<file path="config.mk">
export PLATFORM = asap7
export DESIGN_NAME = divisor_4bit
export DESIGN_NICKNAME = d
export VERILOG_FILES = /design/src/rtl/divisor_4bit_pkg.sv /design/src/rtl/restador_4bit.sv /design/src/rtl/divisor_4bit.sv
export SDC_FILE = /design/constraint.sdc
export NUM_CORES = 1
export LEC_CHECK = 0
export ABC_AREA = 0
export BUFFER_PORTS_ARGS = -buffer_cell BUFx2_ASAP7_75t_R
export CORE_ASPECT_RATIO = 0.9
export CORE_MARGIN = 1
export CORE_UTILIZATION = 44
export CORNER = BC
export DETAILED_ROUTE_END_ITERATION = 6
export GPL_ROUTABILITY_DRIVEN = 0
export GPL_TIMING_DRIVEN = 0
export PLACE_DENSITY_LB_ADDON = 0.08
export SLEW_MARGIN = 20
export SYNTH_ARGS = -nofsm -noshare
export SYNTH_HDL_FRONTEND = slang
export SYNTH_SLANG_ARGS = --single-unit
export TNS_END_PERCENT = 50
</file>
<file path="constraint.sdc">
# times in ps, capacitances in fF
create_clock -name clk -period 260 [get_ports clk]
set_input_delay 26 -clock clk [delete_from_list [all_inputs] [get_ports clk]]
set_output_delay 26 -clock clk [all_outputs]
set_load 1 [all_outputs]
</file>
<file path="src/rtl/divisor_4bit_pkg.sv">
// Shared types and constants for the 4-bit restoring divider.
package divisor_4bit_pkg;

  localparam int unsigned W     = 4;
  localparam int unsigned ITER  = 4;
  localparam int unsigned CNT_W = 2;

  localparam logic SUB = 1'b1;
  localparam logic ADD = 1'b0;

  // Quotient reported for a zero divisor
  localparam logic [W-1:0] DZ_QUOT = 4'hF;

  typedef enum logic [1:0] {
    IDLE = 2'd0,
    RUN  = 2'd1,
    DONE = 2'd2
  } state_t;

endpackage

</file>
<file path="src/rtl/restador_4bit.sv">
// 4-bit add/sub unit: S = A + B (select=0) or A - B (select=1); Cout=1 means no borrow on subtract.
module restador_4bit
  import divisor_4bit_pkg::*;
(
  input  logic [W-1:0] A,
  input  logic [W-1:0] B,
  input  logic         select,
  output logic [W-1:0] S,
  output logic         Cout
);

  logic [W-1:0] w_b_eff;
  logic [W:0]   w_sum;

  // Two's-complement subtract: invert B and inject select as carry-in
  assign w_b_eff = B ^ {W{select}};
  assign w_sum   = {1'b0, A} + {1'b0, w_b_eff} + {{W{1'b0}}, select};
  assign S       = w_sum[W-1:0];
  assign Cout    = w_sum[W];

endmodule

</file>
<file path="src/rtl/divisor_4bit.sv">
// Sequential restoring divider: one quotient bit per RUN cycle, registered results and handshake.
module divisor_4bit
  import divisor_4bit_pkg::*;
(
  input  logic         clk,
  input  logic         rst,
  input  logic         start,
  input  logic [W-1:0] A,
  input  logic [W-1:0] B,
  output logic [W-1:0] Q,
  output logic [W-1:0] R,
  output logic         busy,
  output logic         done,
  output logic         div_zero
);

  state_t r_state;
  state_t w_state_nxt;

  logic [W-1:0]     r_p,     w_p_nxt;
  logic [W-1:0]     r_dvd,   w_dvd_nxt;
  logic [W-1:0]     r_dvs,   w_dvs_nxt;
  logic [W-1:0]     r_quot,  w_quot_nxt;
  logic [CNT_W-1:0] r_count, w_count_nxt;
  logic [W-1:0]     w_q_nxt, w_r_nxt;
  logic             w_busy_nxt, w_done_nxt, w_dz_nxt;

  logic [W-1:0] w_shift_p;
  logic         w_e;
  logic [W-1:0] w_diff;
  logic         w_cout;
  logic         w_take;
  logic [W-1:0] w_p_step;
  logic [W-1:0] w_q_step;

  // Shift {P,dividend} left; the bit leaving P[3] acts as a 5th partial-remainder bit
  assign w_shift_p = {r_p[W-2:0], r_dvd[W-1]};
  assign w_e       = r_p[W-1];

  restador_4bit u_sub (
    .A      (w_shift_p),
    .B      (r_dvs),
    .select (SUB),
    .S      (w_diff),
    .Cout   (w_cout)
  );

  assign w_take   = w_e | w_cout;
  assign w_p_step = w_take ? w_diff : w_shift_p;
  assign w_q_step = {r_quot[W-2:0], w_take};

  // Next-state and next-register values
  always_comb begin
    w_state_nxt = r_state;
    w_p_nxt     = r_p;
    w_dvd_nxt   = r_dvd;
    w_dvs_nxt   = r_dvs;
    w_quot_nxt  = r_quot;
    w_count_nxt = r_count;
    w_q_nxt     = Q;
    w_r_nxt     = R;
    w_dz_nxt    = div_zero;

    case (r_state)
      IDLE: begin
        if (start) begin
          w_dvd_nxt   = A;
          w_dvs_nxt   = B;
          w_p_nxt     = '0;
          w_quot_nxt  = '0;
          w_count_nxt = '0;
          w_dz_nxt    = 1'b0;
          if (B == W'(0)) begin
            w_state_nxt = DONE;
            w_q_nxt     = DZ_QUOT;
            w_r_nxt     = A;
            w_dz_nxt    = 1'b1;
          end else begin
            w_state_nxt = RUN;
          end
        end
      end
      RUN: begin
        w_p_nxt     = w_p_step;
        w_quot_nxt  = w_q_step;
        w_dvd_nxt   = {r_dvd[W-2:0], 1'b0};
        w_count_nxt = r_count + CNT_W'(1);
        if (r_count == CNT_W'(ITER - 1)) begin
          w_state_nxt = DONE;
          w_q_nxt     = w_q_step;
          w_r_nxt     = w_p_step;
        end
      end
      DONE: begin
        w_state_nxt = IDLE;
      end
      default: begin
        w_state_nxt = IDLE;
      end
    endcase

    w_busy_nxt = (w_state_nxt != IDLE);
    w_done_nxt = (w_state_nxt == DONE);
  end

  always_ff @(posedge clk) begin
    if (rst) begin
      r_state  <= IDLE;
      r_p      <= '0;
      r_dvd    <= '0;
      r_dvs    <= '0;
      r_quot   <= '0;
      r_count  <= '0;
      Q        <= '0;
      R        <= '0;
      busy     <= 1'b0;
      done     <= 1'b0;
      div_zero <= 1'b0;
    end else begin
      r_state  <= w_state_nxt;
      r_p      <= w_p_nxt;
      r_dvd    <= w_dvd_nxt;
      r_dvs    <= w_dvs_nxt;
      r_quot   <= w_quot_nxt;
      r_count  <= w_count_nxt;
      Q        <= w_q_nxt;
      R        <= w_r_nxt;
      busy     <= w_busy_nxt;
      done     <= w_done_nxt;
      div_zero <= w_dz_nxt;
    end
  end

endmodule

</file>
; ---- Word level (Yosys, flattened, before mapping)
; Index checks and enable logic that the tools add are counted.
[totals]
output_inout_bits = 11
ff_bits = 30
in_bits = 11
elab_cells = 50
[classes]
bitwise = 2
add_sub_neg = 3
mux = 21
n_eq_ne = 6
reduce_logical = 7
[ops]
columns = op, count
row1 = $mux W4, 9
row2 = $pmux W4 S2, 4
row3 = $mux W2, 4
row4 = $pmux W2 S2, 2
row5 = $ne A2 B2 Y1 const B, 3
row6 = $pmux W3 S2, 1
row7 = $add A4 B4 Y5, 1
row8 = $add A5 B1 Y5 const B, 1
row9 = $eq A2 B2 Y1 const B, 2
row10 = $logic_not A4 Y1, 1
row11 = $not A4 Y4, 1
row12 = $reduce_and A2 Y1, 2
row13 = $reduce_and A4 Y1, 1
row14 = $reduce_bool A2 Y1, 2
row15 = $add A2 B1 Y2 const B, 1
row16 = $eq A2 B1 Y1 const B, 1
row17 = $logic_not A2 Y1, 1
row18 = $mux W1, 1
row19 = $or A1 B1 Y1, 1

; ---- Depth between registers and ports, before layout
; Gate-level depths: netlist of run 1.
[logic_depth]
depth_word = 7
ltp_mapped = 9
depth_no_buf = 8

; ---- Cells and area by module
; A second synthesis of run 1 with hierarchy kept.
[hier_totals]
cells_unflattened = 195
area_unflattened_um2 = 25.807
[modules_own_cells]
columns = module, instances, area_per_inst_um2, seq_area_each_um2, cells_each
row1 = divisor_4bit, 1, 22.118, 8.456, 160
row2 = restador_4bit, 1, 3.689, 0.000, 35

; ---- Least setup slack after synthesis of run 1
; OpenSTA, ideal clock, no wires.
[synth_timing]
path_type = register to register
startpoint = register r_dvs[0]
endpoint = register R[0]
setup_slack_ps = 51.7
path_buffers = 1
setup_time_ps = 15.2
period_less_slack_ps = 208.3
stages_incl_launch_ff = 10
arrival_ps = 193.1
required_time_ps = 244.8
path_cell_list = DFFHQNx1 -> INVx1 -> AND2x2 -> FAx1 -> AOI21x1 -> OA21x2 -> BUFx3 -> OR3x1 -> AND3x1 -> OA211x2
[synth_via]
elab_chain_cells = 7
[synth_rtl]
columns = item, line
row1 = "start, declared", divisor_4bit.sv:22  ; logic [W-1:0] r_dvs, w_dvs_nxt;
row2 = "start signal, assigned", divisor_4bit.sv:123  ; r_dvs <= w_dvs_nxt;
row3 = $not A4 Y4 (no line) *, --
row4 = $add A4 B4 Y5 *, restador_4bit.sv:17  ; assign w_sum = {1'b0, A} + {1'b0, w_b_eff} + {{W{1'b0}}, select};
row5 = $add A5 B1 Y5 *, restador_4bit.sv:17
row6 = $or A1 B1 Y1, divisor_4bit.sv:48  ; assign w_take = w_e | w_cout;
row7 = $mux W4 *, divisor_4bit.sv:49  ; assign w_p_step = w_take ? w_diff : w_shift_p;
row8 = $mux W4 *, divisor_4bit.sv:88  ; if (r_count == CNT_W'(ITER - 1)) begin
row9 = $pmux W4 S2 *, divisor_4bit.sv:64  ; case (r_state)
row10 = "end signal, assigned", divisor_4bit.sv:127  ; R <= w_r_nxt;
row11 = "end, declared", divisor_4bit.sv:11  ; output logic [W-1:0] R,
; Every way passes the cells marked *; elsewhere a longest branch is shown, timed or not. The select of a mux whose other input is x is not followed.
; A chain may end at the register's enable or synchronous reset.

; ---- Final worst setup path of run 1
; Same ends and word-level chain as after synthesis.

==> results of run 1 <==
==> cell type report <==
class	count	area share [%]
clock buffers	8	3.46
well taps	48	5.36
inverters	32	5.75
flip-flops and latches	29	32.4
multi-input cells	103	44.0
repair buffers	20	5.58
plain buffers	9	3.46
==> per-layer routing <==
metal  vias up  global-route usage (%)  wire, um
M7           -                       0         0
M6           0                       0         0
M5           0                    2.21        13
M4          14                    3.35        37
M3          69                    12.4       193
M2         847                    15.8       175
M1         642                       -         -
==> cells in the final DEF (no fill, tap or decap) <==
cell type | netlist | routed
AND2x2_ASAP7_75t_R | 11 | 11
AND2x4_ASAP7_75t_R | 2 | 2
AND3x1_ASAP7_75t_R | 8 | 8
AND5x1_ASAP7_75t_R | 1 | 1
AO211x2_ASAP7_75t_R | 1 | 1
AO21x1_ASAP7_75t_R | 12 | 12
AO21x2_ASAP7_75t_R | 1 | 1
AO221x1_ASAP7_75t_R | 7 | 7
AO22x2_ASAP7_75t_R | 1 | 1
AO32x1_ASAP7_75t_R | 1 | 1
AOI211x1_ASAP7_75t_R | 2 | 2
AOI21x1_ASAP7_75t_R | 7 | 7
AOI221x1_ASAP7_75t_R | 2 | 2
BUFx12_ASAP7_75t_R | 0 | 2
BUFx2_ASAP7_75t_R | 4 | 30
BUFx3_ASAP7_75t_R | 2 | 2
BUFx6f_ASAP7_75t_R | 3 | 3
DFFHQNx1_ASAP7_75t_R | 29 | 29
FAx1_ASAP7_75t_R | 1 | 1
INVx1_ASAP7_75t_R | 28 | 28
INVx2_ASAP7_75t_R | 3 | 3
INVx5_ASAP7_75t_R | 1 | 1
NAND2x1_ASAP7_75t_R | 8 | 8
NOR2x1_ASAP7_75t_R | 6 | 6
OA211x2_ASAP7_75t_R | 7 | 7
OA21x2_ASAP7_75t_R | 9 | 9
OA31x2_ASAP7_75t_R | 2 | 2
OAI21x1_ASAP7_75t_R | 3 | 3
OAI22x1_ASAP7_75t_R | 3 | 3
OR3x1_ASAP7_75t_R | 5 | 5
OR3x2_ASAP7_75t_R | 1 | 1
OR4x1_ASAP7_75t_R | 1 | 1
XNOR2x2_ASAP7_75t_R | 1 | 1
==> logic make-up (layout without fill, tap and decap cells) <==
| kind of cell | after synthesis | after routing | share of synthesized area [%] |
|---|---|---|---|
| compound gates | 58 | 58 | 32.2 |
| xor+xnor | 1 | 1 | 0.717 |
| fa+ha+maj | 1 | 1 | 0.913 |
| buf+inv | 41 | 69 | 10.8 |
| flops | 29 | 29 | 37.8 |
| simple gates | 43 | 43 | 17.6 |
==> power by group through the flow <==
stage / Clock (mW) / Combinational [mW] / Sequential (mW)
6_report: 0.144 / 0.132 / 0.206
3_5_place_dp: 0 / 0.132 / 0.213
2_1_floorplan: 0 / 0.110 / 0.211
5_1_grt: 0.149 / 0.138 / 0.207
3_3_place_gp: 0 / 0.131 / 0.213
4_1_cts: 0.144 / 0.132 / 0.206
==> worst register-to-register path: stages (launching register included) <==
cell,delay (ps)
DFFHQNx1_ASAP7_75t_R,46
INVx1_ASAP7_75t_R,15
AND2x2_ASAP7_75t_R,19
FAx1_ASAP7_75t_R,20
AOI21x1_ASAP7_75t_R,19
OA21x2_ASAP7_75t_R,20
BUFx3_ASAP7_75t_R,18
OR3x1_ASAP7_75t_R,15
AND3x1_ASAP7_75t_R,20
OA211x2_ASAP7_75t_R,21
==> registers in the layout (all words and copies together) (netlist names) <==
| name | flops |
|---|---|
| Q | 4 |
| R | 4 |
| busy | 1 |
| div_zero | 1 |
| done | 1 |
| r_count | 2 |
| r_dvd | 4 |
| r_dvs | 4 |
| r_p | 4 |
| r_quot | 3 |
| r_state | 1 |
==> stage by stage <==
| step | power [mW] | instance area [um2] | hold slack (ps) | utilization, % |
|---|---|---|---|---|
| final | 0.482 | 26.1 | 7.20 | 54.1 |
| after global routing | 0.495 | 26.1 | 5.30 | 54.1 |
| after CTS | 0.483 | 26.1 | 6.88 | 54.1 |
| after detailed placement | 0.345 | 25.2 | 40.0 | 52.2 |
| after global placement | 0.343 | 25.2 | 40.3 | 52.2 |
| after floorplan | 0.321 | 22.4 | 33.4 | - |
==> worst paths after layout <==
path	start	to	slack, ps	cells after the start
setup / recovery	r_dvs[0]	R[0]	44	9
hold / removal	A[1]	R[1]	7	3
setup reg to reg	r_dvs[0]	R[0]	44	9
hold reg to reg	div_zero	div_zero	41	1
==> reports/summary.md, run 1 <==
Walking the worst path, the cells encountered are INVx1 > AND2x2 > FAx1 > AOI21x1 > OA21x2 > BUFx3 > OR3x1 > AND3x1 > OA211x2. After detailed routing, the number of vias per cell comes to 6.31. Dividing the detail-routed wire length by the instance count gives 1.68 um. The run finished with clean final reports. The number of antenna cells inserted was 0; the post-synthesis average cell area was 0.129 um2.

The DRC violations left came out at 0. The first global-routing pass estimated 713 um of wire. VDD sags by at most 0.00295 V. Setup violations remaining at the end of the flow were counted as 0.

The routed layout has 1572 vias. The maximum count of clock buffers along a single path was 2; the worst path required time was 292 ps. The logs give 0 for the hold violation count in the final report and 2 for the maximum level of the CTS H-tree. For this run, the slowest stage of the critical path takes 46 ps. The logs give 320 um for the total half-perimeter wirelength after legalization and detailed placement and 0 for the number of nets with antenna violations after routing. After global routing the overflow that remains totals 0. Layout filler cell count: 259. The cell type with the highest aggregate area in the netlist is DFFHQNx1_ASAP7_75t_R. The transition time of the tightest slew-check pin was 54.0 ps.

The maximum achievable frequency was 4630 MHz. Setup slack closes at 44.2 ps. The tools report the combinational power share as 27.3%. After floorplanning, the core was divided into 24 placement rows.

Of all nets on the critical path, the largest fanout is 7. Clock skew on the completed layout was measured at 2.81 ps. Together, buffers and inverters on the worst path number 2. In this run the power spent charging and discharging nets is 0.143 mW. Excluding fillers, the count of instances in the completed layout stands at 249. The die is 8.76 um tall. Among all cell types in the netlist, the one instantiated most often is DFFHQNx1_ASAP7_75t_R. Per report_power, the sequential group accounts for 42.8% of the total. The tools report the leakage power as 15.2 nW. The fraction of the yosys area taken by sequential cells was 37.8%; the die width was 9.52 um. The detailed router finished its first iteration with 10 violations.

In this run the tightest slew margin relative to its limit is 83.1%. The gate family responsible for the most delay along the worst path is compound AO/OA/AOI/OAI gates. Yosys attributes the largest share of cell area to DFFHQNx1_ASAP7_75t_R (38%), INVx1_ASAP7_75t_R (5.5%), AO21x1_ASAP7_75t_R (4.7%), AO221x1_ASAP7_75t_R (4.6%), AND2x2_ASAP7_75t_R (4.3%). For the worst setup path, the data arrival time is 248 ps.

The logs give 0 for the max-cap check violation count and 46.3% for the effective utilization at floorplan. Entering global routing, the biggest net connects 11 pins. STA classifies the critical path startpoint as a register. The floorplan step defined a core boundary enclosing 48.3 um2.

The count of nets after finishing was 212; the async set-or-reset flop fraction in the synthesized netlist was 0%. The top flip-flop cell by instance count after synthesis is DFFHQNx1_ASAP7_75t_R. The run gives 83.4 um2 as the full die area. The internal power of the cells totals 0.339 mW. The final clock period utilization by the worst path works out to 83.0%. By startpoint and endpoint, the worst setup path is classified as reg -> reg. The share of synthesized area in the top cell type comes to 37.8%. Power share of the clock group: 29.9%. Sorting the synthesized cells by how often they occur yields DFFHQNx1_ASAP7_75t_R (29), INVx1_ASAP7_75t_R (28), AO21x1_ASAP7_75t_R (12).

The cts-stage hold buffer count is 0. The synthesized netlist contains 32 unique library cells. For the net count after synthesis, the log shows 185.

The tree is rooted in a BUFx2_ASAP7_75t_R. For the buffers inserted during post-CTS setup optimization, the log shows 0. Once the clock tree was built, the resizer swapped 0 gates to a different size. The tools report the clock insertion delay at the later pin of the skew report as 37 ps.

The largest individual stage delay along the critical path comes from the cell DFFHQNx1_ASAP7_75t_R. STA classifies the critical path endpoint as a register. Input and output buffers added on the ports amount to 20. The tools report the post-detailed-routing wire length as 419 um.

The area taken by flip-flops and latches was 8.46 um2; the layout overhead on the synthesized area was 16.8%. Count of state elements after synthesis: 29. The logs give 0 for the total count of max-transition violations in the final report and 2 for the first-pass iteration count of the detailed router. 22 I/O pins were placed.

The run gives 40.1 ps as the placement-stage worst setup slack. Subtracting the final worst setup slack from the clock period gives 216 ps. The worst hold path belongs to the class in -> reg. The share of layout cells above drive strength 1 was 38.3%.

Counting the buffers created by CTS gives 5. The switching share of power was 29.6%; the cell count after placement was 241. Summed over all failing endpoints, the final setup total negative slack is 0 ps. In this run the power density over the cells is 18400 nW/um2. The CTS clock-pin slew for the worst setup and hold paths was 22 ps. The tools report the via count of the first global-routing pass as 1495. Setup repair after global routing left no endpoint under its margin. The post-synthesis cell count came out at 173.

TritonCTS built the clock tree. The area occupied by multi-input gates is 11.5 um2, and the clock sink count is 29. The synthesis warning total is 1, and the total routing resource utilization after global routing is 6.88%. In this run the cell area of the synthesized design comes to 22.4 um2.
Power figures use the tool's default switching activity.
==> inputs of run 2 (changes only) <==
--- a/config.mk
+++ b/config.mk
@@ -5,7 +5,7 @@
 export SDC_FILE = /design/constraint.sdc
 export NUM_CORES = 1
 export LEC_CHECK = 0
-export ABC_AREA = 0
+export ABC_AREA = 1
 export BUFFER_PORTS_ARGS = -buffer_cell BUFx2_ASAP7_75t_R
 export CORE_ASPECT_RATIO = 0.9
 export CORE_MARGIN = 1
==> constraint.sdc (replaced) <==
# times in ps, capacitances in fF
create_clock -name clk -period 170 [get_ports clk]
set_input_delay 17 -clock clk [delete_from_list [all_inputs] [get_ports clk]]
set_output_delay 17 -clock clk [all_outputs]
set_load 1 [all_outputs]
==> reports/summary.md, run 2 <==
The flow ran to the end, but the final reports show violations. The checks that failed: setup timing. The net count after synthesis came out at 195 (+5.4%). The maximum achievable frequency is 5330 MHz (+15%). Of all cell types, the one taking the most synthesized area is DFFHQNx1_ASAP7_75t_R. The async set-or-reset flop fraction in the synthesized netlist works out to 0% (unchanged). Total count of max-transition violations in the final report: 0 (unchanged). End of the worst register-to-register path: r_p[1]. The reg-to-reg critical path startpoint was r_dvd[3]. Setup repair after global routing could not meet its margin everywhere. The final non-filler cell total is 278 (+12%), and the full die area is 84.9 um2 (+1.8%). The effective utilization at floorplan came out at 44.9% (-1.5 points). The via count of the routed design is 1590 (+1.1%), and the worst setup slack for register-to-register paths is -18 ps (-62 ps). The wire length of the first global-routing pass is 642 um (-10%).

The data arrival time of the worst path was 218 ps (-30 ps). The number of antenna cells inserted was 0 (unchanged); the port buffer count was 21 (+5.0%). The tools report the tightest slew margin relative to the limit as 85.0% (+1.9 points). The total negative slack for setup checks came out at -120 ps (-120 ps). Worst hold path stage count: 4 (+1).

The least setup slack across all paths after layout is -17.7 ps (-61.9 ps), and the worst hold slack across all endpoints is 4.01 ps (-3.19 ps). The M4 wire length is 32 um (-14%). The clock root buffer master is BUFx2_ASAP7_75t_R. The maximum level of the CTS H-tree was 2 (unchanged). The critical path is of the reg -> reg type. The final non-filler cell area was 28.1 um2 (+7.7%); the hold violation count in the final report was 0 (unchanged). The run gives -35.1 ps (-75.1 ps) as the placement-stage worst setup slack. The wire length per cell after detailed routing was 1.39 um (-17%); the count of state elements after synthesis was 29 (unchanged). The count of buffering cells on the critical path with inverters included is 1 (-1). For the maximum clock skew at final layout, the log shows 3.78 ps (+0.964 ps). Final clock period utilization by the worst path: 110% (+27 points).

The total global routing overflow was 0 (unchanged); the synthesis warning total was 1 (unchanged). STA classifies the critical path startpoint as a register. The initial detailed-routing violation count is 11 (+1), and the cell count after placement is 254 (+5.4%). For the clock sink count, the log shows 29 (unchanged). The largest individual stage delay along the critical path comes from the cell DFFHQNx1_ASAP7_75t_R.

The post-detailed-routing wire length is 386 um (-7.9%), and the routed length on M3 is 176 um (-8.8%). The post-synthesis average cell area is 0.125 um2 (-3.2%), and the worst supply voltage drop on vdd is 0.00417 V (+41%). The vertical die dimension was 8.84 um (+0.89%).

The run gives 38 ps (about the same) as the clock insertion delay at the later pin of the skew report. The transition time of the tightest slew-check pin was 47.9 ps (-6.08 ps); the layout overhead on the synthesized area was 22.9%. The post-place instance area was 25.9 um2 (+2.6%); the wire length on M2 was 161 um (-8.0%). The number of cell instances on the worst register-to-register path came out at 9 (unchanged). The die width is 9.60 um (+0.91%). The power per cell area was 27200 nW/um2 (+47%). In the layout the commonest cells are INVx1_ASAP7_75t_R (34), BUFx2_ASAP7_75t_R (32), DFFHQNx1_ASAP7_75t_R (28). The most frequent standard cell in the layout excluding fill and tap cells is INVx1_ASAP7_75t_R. Via-per-instance ratio: 5.72 (-9.4%). Origin of the worst min-delay path: A[0]. The standard cell core area is 51.0 um2 (+5.7%), and the synthesized cell area is 22.9 um2 (+2.3%). For the max-cap check violation count, the log shows 0 (unchanged). The tools report the type of element capturing the critical path as a register. Post-synthesis cell count: 183 (+5.8%).

Walking the worst path, the cells encountered are INVx1 > NOR2x1 > FAx1 > OAI21x1 > NOR2x2 > NOR2x2 > AOI21x1 > NAND2x2 > AOI21x1. Among all flip-flop cells after synthesis, the most frequent one is DFFHQNx1_ASAP7_75t_R. The total half-perimeter wirelength after legalization and detailed placement is 297 um (-7.0%), and the share of layout cells above drive strength 1 is 39.5% (+1.2 points).

The final number of setup-violating endpoints was 9 (+9). The via count of the first global-routing pass is 1506 (+0.74%). Sorting the synthesized cells by area gives the leading types as DFFHQNx1_ASAP7_75t_R (37%), AOI21x1_ASAP7_75t_R (8.2%), NAND2x1_ASAP7_75t_R (7.6%), INVx1_ASAP7_75t_R (6.7%), OAI21x1_ASAP7_75t_R (6.1%). Uppermost signal routing layer after detailed routing: M5.

The leakage power is 17.8 nW (+18%). Sorting the synthesized cells by how often they occur yields INVx1_ASAP7_75t_R (35), DFFHQNx1_ASAP7_75t_R (29), NAND2x1_ASAP7_75t_R (20). Fraction of the yosys area taken by sequential cells: 36.9% (-0.87 points). Proportion of netlist area held by the largest area contributor: 36.9% (-0.87 points). The post-layout minimum cycle time works out to 188 ps (-28.1 ps). INVx1_ASAP7_75t_R is the most common cell in the netlist. Grouping stages by cell kind, the critical path spends the most delay in simple AND/OR/NAND/NOR gates.

The count of unique library cells instantiated by Yosys is 30 (-6.3%), and the maximum fanout count along the critical path is 5 (-2). The run gives 6.11% (-0.77 points) as the total routing resource utilization after global routing. The run gives 239 (+13%) as the count of nets after finishing.

For the number of primary I/O pins, the log shows 22 (unchanged). For hold timing, the worst endpoint is R[0]. The tools report the first-pass iteration count of the detailed router as 2 (unchanged). The number of standard-cell rows in the floorplan came out at 25 (+4.2%). The largest net degree at the start of global routing is 11 (unchanged), and the worst path required time is 200 ps (-92 ps). The DRC violations left came out at 0 (unchanged). The min-delay analysis places its worst path in the category in -> reg. For the maximum count of clock buffers along a single path, the log shows 2 (unchanged). The number of nets with antenna violations after routing was 0 (unchanged); the maximum cell stage delay along the critical path was 40 ps (-5 ps). TritonCTS built the clock tree.

The CTS clock-pin slew for the worst setup and hold paths came out at 25 ps (+3 ps). The total CTS buffers was 5 (unchanged).
==> run 2: power breakdown <==
part / internal [mW] / switching (mW)
combinational: 0.117 / 0.140
clock: 0.0980 / 0.101
sequential: 0.295 / 0.0145
==> run 2: worst min-delay path: cells and delay by family <==
kind | cells | cell delay, ps
compound gates | 2 | 22
buf+inv | 2 | 17
==> run 2: final cells by class <==
type	count	area (um2)
timing repair buffer	37	2.95
tap	50	1.46
fill	268	22.9
multi-input combinational	109	11.7
inverter	38	1.81
sequential	29	8.47
clock inverter	1	0.102
clock buffer	7	0.714
buffer	7	0.919
==> run 2: per-stage QoR <==
step	utilization [%]	power (mW)
after floorplan	-	0.514
after global placement	50.7	0.549
after detailed placement	50.7	0.551
after CTS	53.3	0.749
after global routing	55.1	0.787
final	55.1	0.765
==> run 2: cells by family (layout without fill, tap and decap cells) <==
| group | count (synthesis) | in the layout | synth area share (%) |
|---|---|---|---|
| AO/OA/AOI/OAI | 50 | 50 | 24.8 |
| XOR/XNOR | 3 | 3 | 2.10 |
| buffers and inverters | 45 | 90 | 11.8 |
| adder cells (fa/ha/maj) | 1 | 1 | 0.892 |
| flip-flops | 29 | 29 | 36.9 |
| AND/OR/NAND/NOR | 55 | 55 | 23.4 |
==> run 2: timing repair <==
action                                  4_1_cts  5_1_grt
gates cloned                                  0        1
setup buffers                                 4        9
hold endpoints to repair                      2        0
gates resized for setup                       1        1
pin swaps                                     5        3
hold buffers                                  2        0
endpoints found under the setup margin       14       14
==> run 2: metal layers <==
metal	GRT usage, %	up-vias
M1	-	667
M2	13.2	838
M3	11.3	70
M4	2.48	15
M5	3.01	0
M6	0	0
M7	0	-
==> run 2: worst max path at each step <==
stage / startpoint / end / slack (ps) / cells after the start
floorplan: r_dvd[3] / R[1] / -24 / 9
global placement: r_dvd[3] / R[1] / -35 / 9
detailed placement: r_dvd[3] / R[1] / -35 / 9
CTS: r_dvd[3] / R[1] / -19 / 9
global route: r_dvd[3] / R[1] / -27 / 9
finish: r_dvd[3] / r_p[1] / -18 / 9
==> inputs of run 3 (changes only) <==
--- a/config.mk
+++ b/config.mk
@@ -13,8 +13,8 @@
 export CORNER = BC
 export DETAILED_ROUTE_END_ITERATION = 6
 export GPL_ROUTABILITY_DRIVEN = 0
-export GPL_TIMING_DRIVEN = 0
 export PLACE_DENSITY_LB_ADDON = 0.08
+export RECOVER_POWER = 25
 export SLEW_MARGIN = 20
 export SYNTH_ARGS = -nofsm -noshare
 export SYNTH_HDL_FRONTEND = slang
==> reports/summary.md, run 3 (same netlist as run 2, synthesis figures left out) <==
The run gives 27.5 um2 (+6.4%) as the post-place instance area. The checks that failed: setup timing. For the wire length on M2, the log shows 167 um (+3.7%). The design internal power came out at 0.488 mW (-4.3%). The power per cell area is 25800 nW/um2 (-5.2%), and the clock sink count is 29 (unchanged). For the worst supply voltage drop on vdd, the log shows 0.00517 V (+24%).

The via-per-instance ratio was 5.58 (-2.4%); the post-layout minimum cycle time was 184 ps (-4.00 ps). The full die area came out at 84.9 um2 (unchanged). For the placement-stage worst setup slack, the log shows -15.8 ps (+19.3 ps). The number of gates given a new drive strength after cts came out at 0 (-1).

The run gives 2.78% (+0.30 points) as the M4 track utilization from global routing. The run gives 31 um (-3.1%) as the M4 wire length. The total half-perimeter wirelength after legalization and detailed placement is 334 um (+12%), and the tightest slew margin relative to the limit is 78.8% (-6.2 points). The hold violation count in the final report was 0 (unchanged); the portion of total power attributed to sequential cells was 42.0% (+1.5 points). The number of primary I/O pins was 22 (unchanged); the clock insertion delay at the later pin of the skew report was 36 ps (-2 ps). The transition time of the tightest slew-check pin came out at 67.9 ps (+20.0 ps). The total count of max-transition violations in the final report was 0 (unchanged). The port buffer count is 21 (unchanged), and the final non-filler cell area is 28.6 um2 (+1.6%). The logs give 10 (+1) for the final number of setup-violating endpoints and 2 (unchanged) for the maximum level of the CTS H-tree. Effective utilization at floorplan: 44.9% (unchanged). TritonCTS built the clock tree. The maximum achievable frequency was 5440 MHz (+2.2%); the maximum count of clock buffers along a single path was 2 (unchanged).

Setup repair after global routing could not meet its margin everywhere. The run gives 0 (unchanged) as the DRC violations left. The tools report the largest net degree at the start of global routing as 15 (+4). The maximum fanout count along the critical path came out at 3 (-2).

The CTS clock-pin slew for the worst setup and hold paths was 21 ps (-3 ps). The leakage power is 18.2 nW (+2.0%). The logs give 209 ps (-9 ps) for the data arrival time of the worst path and 3.42 ps (-0.361 ps) for the maximum clock skew at final layout.

The wire length per cell after detailed routing is 1.42 um (+2.5%). The M3 track demand over resource came out at 12.4% (+1.1 points). The run gives 196 um (+11%) as the routed length on M3.

The via count of the first global-routing pass was 1566 (+4.0%); the initial detailed-routing violation count was 24 (+13). For the post-detailed-routing wire length, the log shows 410 um (+6.2%). Most crowded layer after global routing: M2. The final non-filler cell total was 288 (+3.6%). The type of element capturing the critical path was a register.

The die width works out to 9.60 um (unchanged). The run finished, with violations left. The via count of the routed design came out at 1607 (+1.1%).

The count of nets after finishing was 249 (+4.2%). The total CTS buffers was 5 (unchanged). The vertical die dimension is 8.84 um (unchanged), and the total global routing overflow is 0 (unchanged). The tree is rooted in a BUFx2_ASAP7_75t_R.

The switching share of power came out at 33.8% (+0.40 points). For the worst path required time, the log shows 195 ps (-5 ps). The run gives 6.64% (+0.53 points) as the total routing resource utilization after global routing. M2 track demand over resource in global routing: 14.9% (+1.7 points). The least setup slack across all paths after layout was -13.7 ps (+4.00 ps).

The setup path with the least slack is of type reg -> reg. First-pass iteration count of the detailed router: 2 (unchanged). From synthesis to final layout, the design area changed by 24.8%. The max-cap check violation count is 0 (unchanged).

The final clock period utilization by the worst path is 108% (-2.4 points), and the number of standard-cell rows in the floorplan is 25 (unchanged). The path class of the tightest hold or removal check is in -> reg. The logs give 688 um (+7.2%) for the wire length of the first global-routing pass and 51.0 um2 (unchanged) for the standard cell core area. The kind of launch point of the worst setup path was a register.

Leaving out fill and tap cells, the most frequent cell in the layout is INVx1_ASAP7_75t_R. The switching power was 0.249 mW (-2.6%); the worst setup slack for register-to-register paths was -14 ps (+4 ps). The combinational power share is 36.9% (+3.4 points).

The tools report the number of antenna cells inserted as 0 (unchanged). The share of layout cells above drive strength 1 was 41.2% (+1.7 points). Leaving out fill and tap cells, the most frequent cells in the layout are INVx1_ASAP7_75t_R (35), BUFx3_ASAP7_75t_R (30), DFFHQNx1_ASAP7_75t_R (29). The run gives 21.1% (-4.9 points) as the power share of the clock group. The logs give 0 (unchanged) for the number of nets with antenna violations after routing and 275 (+8.3%) for the cell count after placement.
run 3: final timing paths:
check / start / to / depth (start not counted)
worst max-delay path: r_dvd[3] / r_p[3] / 9
worst min-delay path: A[0] / r_dvd[0] / 3
worst max register to register: r_dvd[3] / r_p[3] / 9
worst min register to register: R[3] / R[3] / 3
run 3: worst max-delay path, stage by stage, from the launching register on:
cell	delay [ps]
DFFHQNx1_ASAP7_75t_R	40
INVx1_ASAP7_75t_R	12
NOR2x1_ASAP7_75t_R	13
FAx1_ASAP7_75t_R	25
OAI21x1_ASAP7_75t_R	19
NOR2x2_ASAP7_75t_R	15
OAI21x1_ASAP7_75t_R	11
NAND2x1_ASAP7_75t_R	13
OAI21x1_ASAP7_75t_R	13
AOI21x1_ASAP7_75t_R	10
run 3: power by group through the flow:
stage          logic, mW  clock network [mW]  registers, mW
6_report           0.272               0.155          0.309
4_1_cts            0.270               0.159          0.310
2_1_floorplan      0.196                   0          0.319
3_3_place_gp       0.260                   0          0.320
3_5_place_dp       0.263                   0          0.320
5_1_grt            0.284               0.166          0.310
run 3: layer usage:
layer	vias to the layer above	part of all wire, %
M3	55	48
M5	0	3.4
M1	687	-
M2	849	41
M4	16	7.6
M6	0	0
M7	-	0
run 3: area by class of cell:
type / instances / area, um2
clock inverters: 1 / 0.0729
inverters: 38 / 1.79
clock buffers: 7 / 0.554
repair buffers: 54 / 4.52
flip-flops and latches: 29 / 8.46
well taps: 50 / 1.46
fillers: 285 / 22.5
multi-input cells: 109 / 11.7
run 3: stage by stage:
stage | util [%] | hold slack (ps) | power [mW] | setup TNS (ps)
4_1_cts | 55.7 | 4.47 | 0.738 | -95.4
5_1_grt | 56.0 | 3.74 | 0.760 | -182
6_report | 56.0 | 5.42 | 0.737 | -101
3_3_place_gp | 53.9 | 40.1 | 0.580 | -95.3
2_1_floorplan | - | 22.8 | 0.514 | -183
3_5_place_dp | 53.9 | 40.8 | 0.583 | -122
run 3: timing repair:
item / 4_1_cts / 5_1_grt
endpoints found under the hold margin: 1 / 0
hold buffers: 1 / 0
gates cloned: 0 / 0
setup buffers: 2 / 2
endpoints found under the setup margin: 10 / 10
pin swaps: 7 / 1
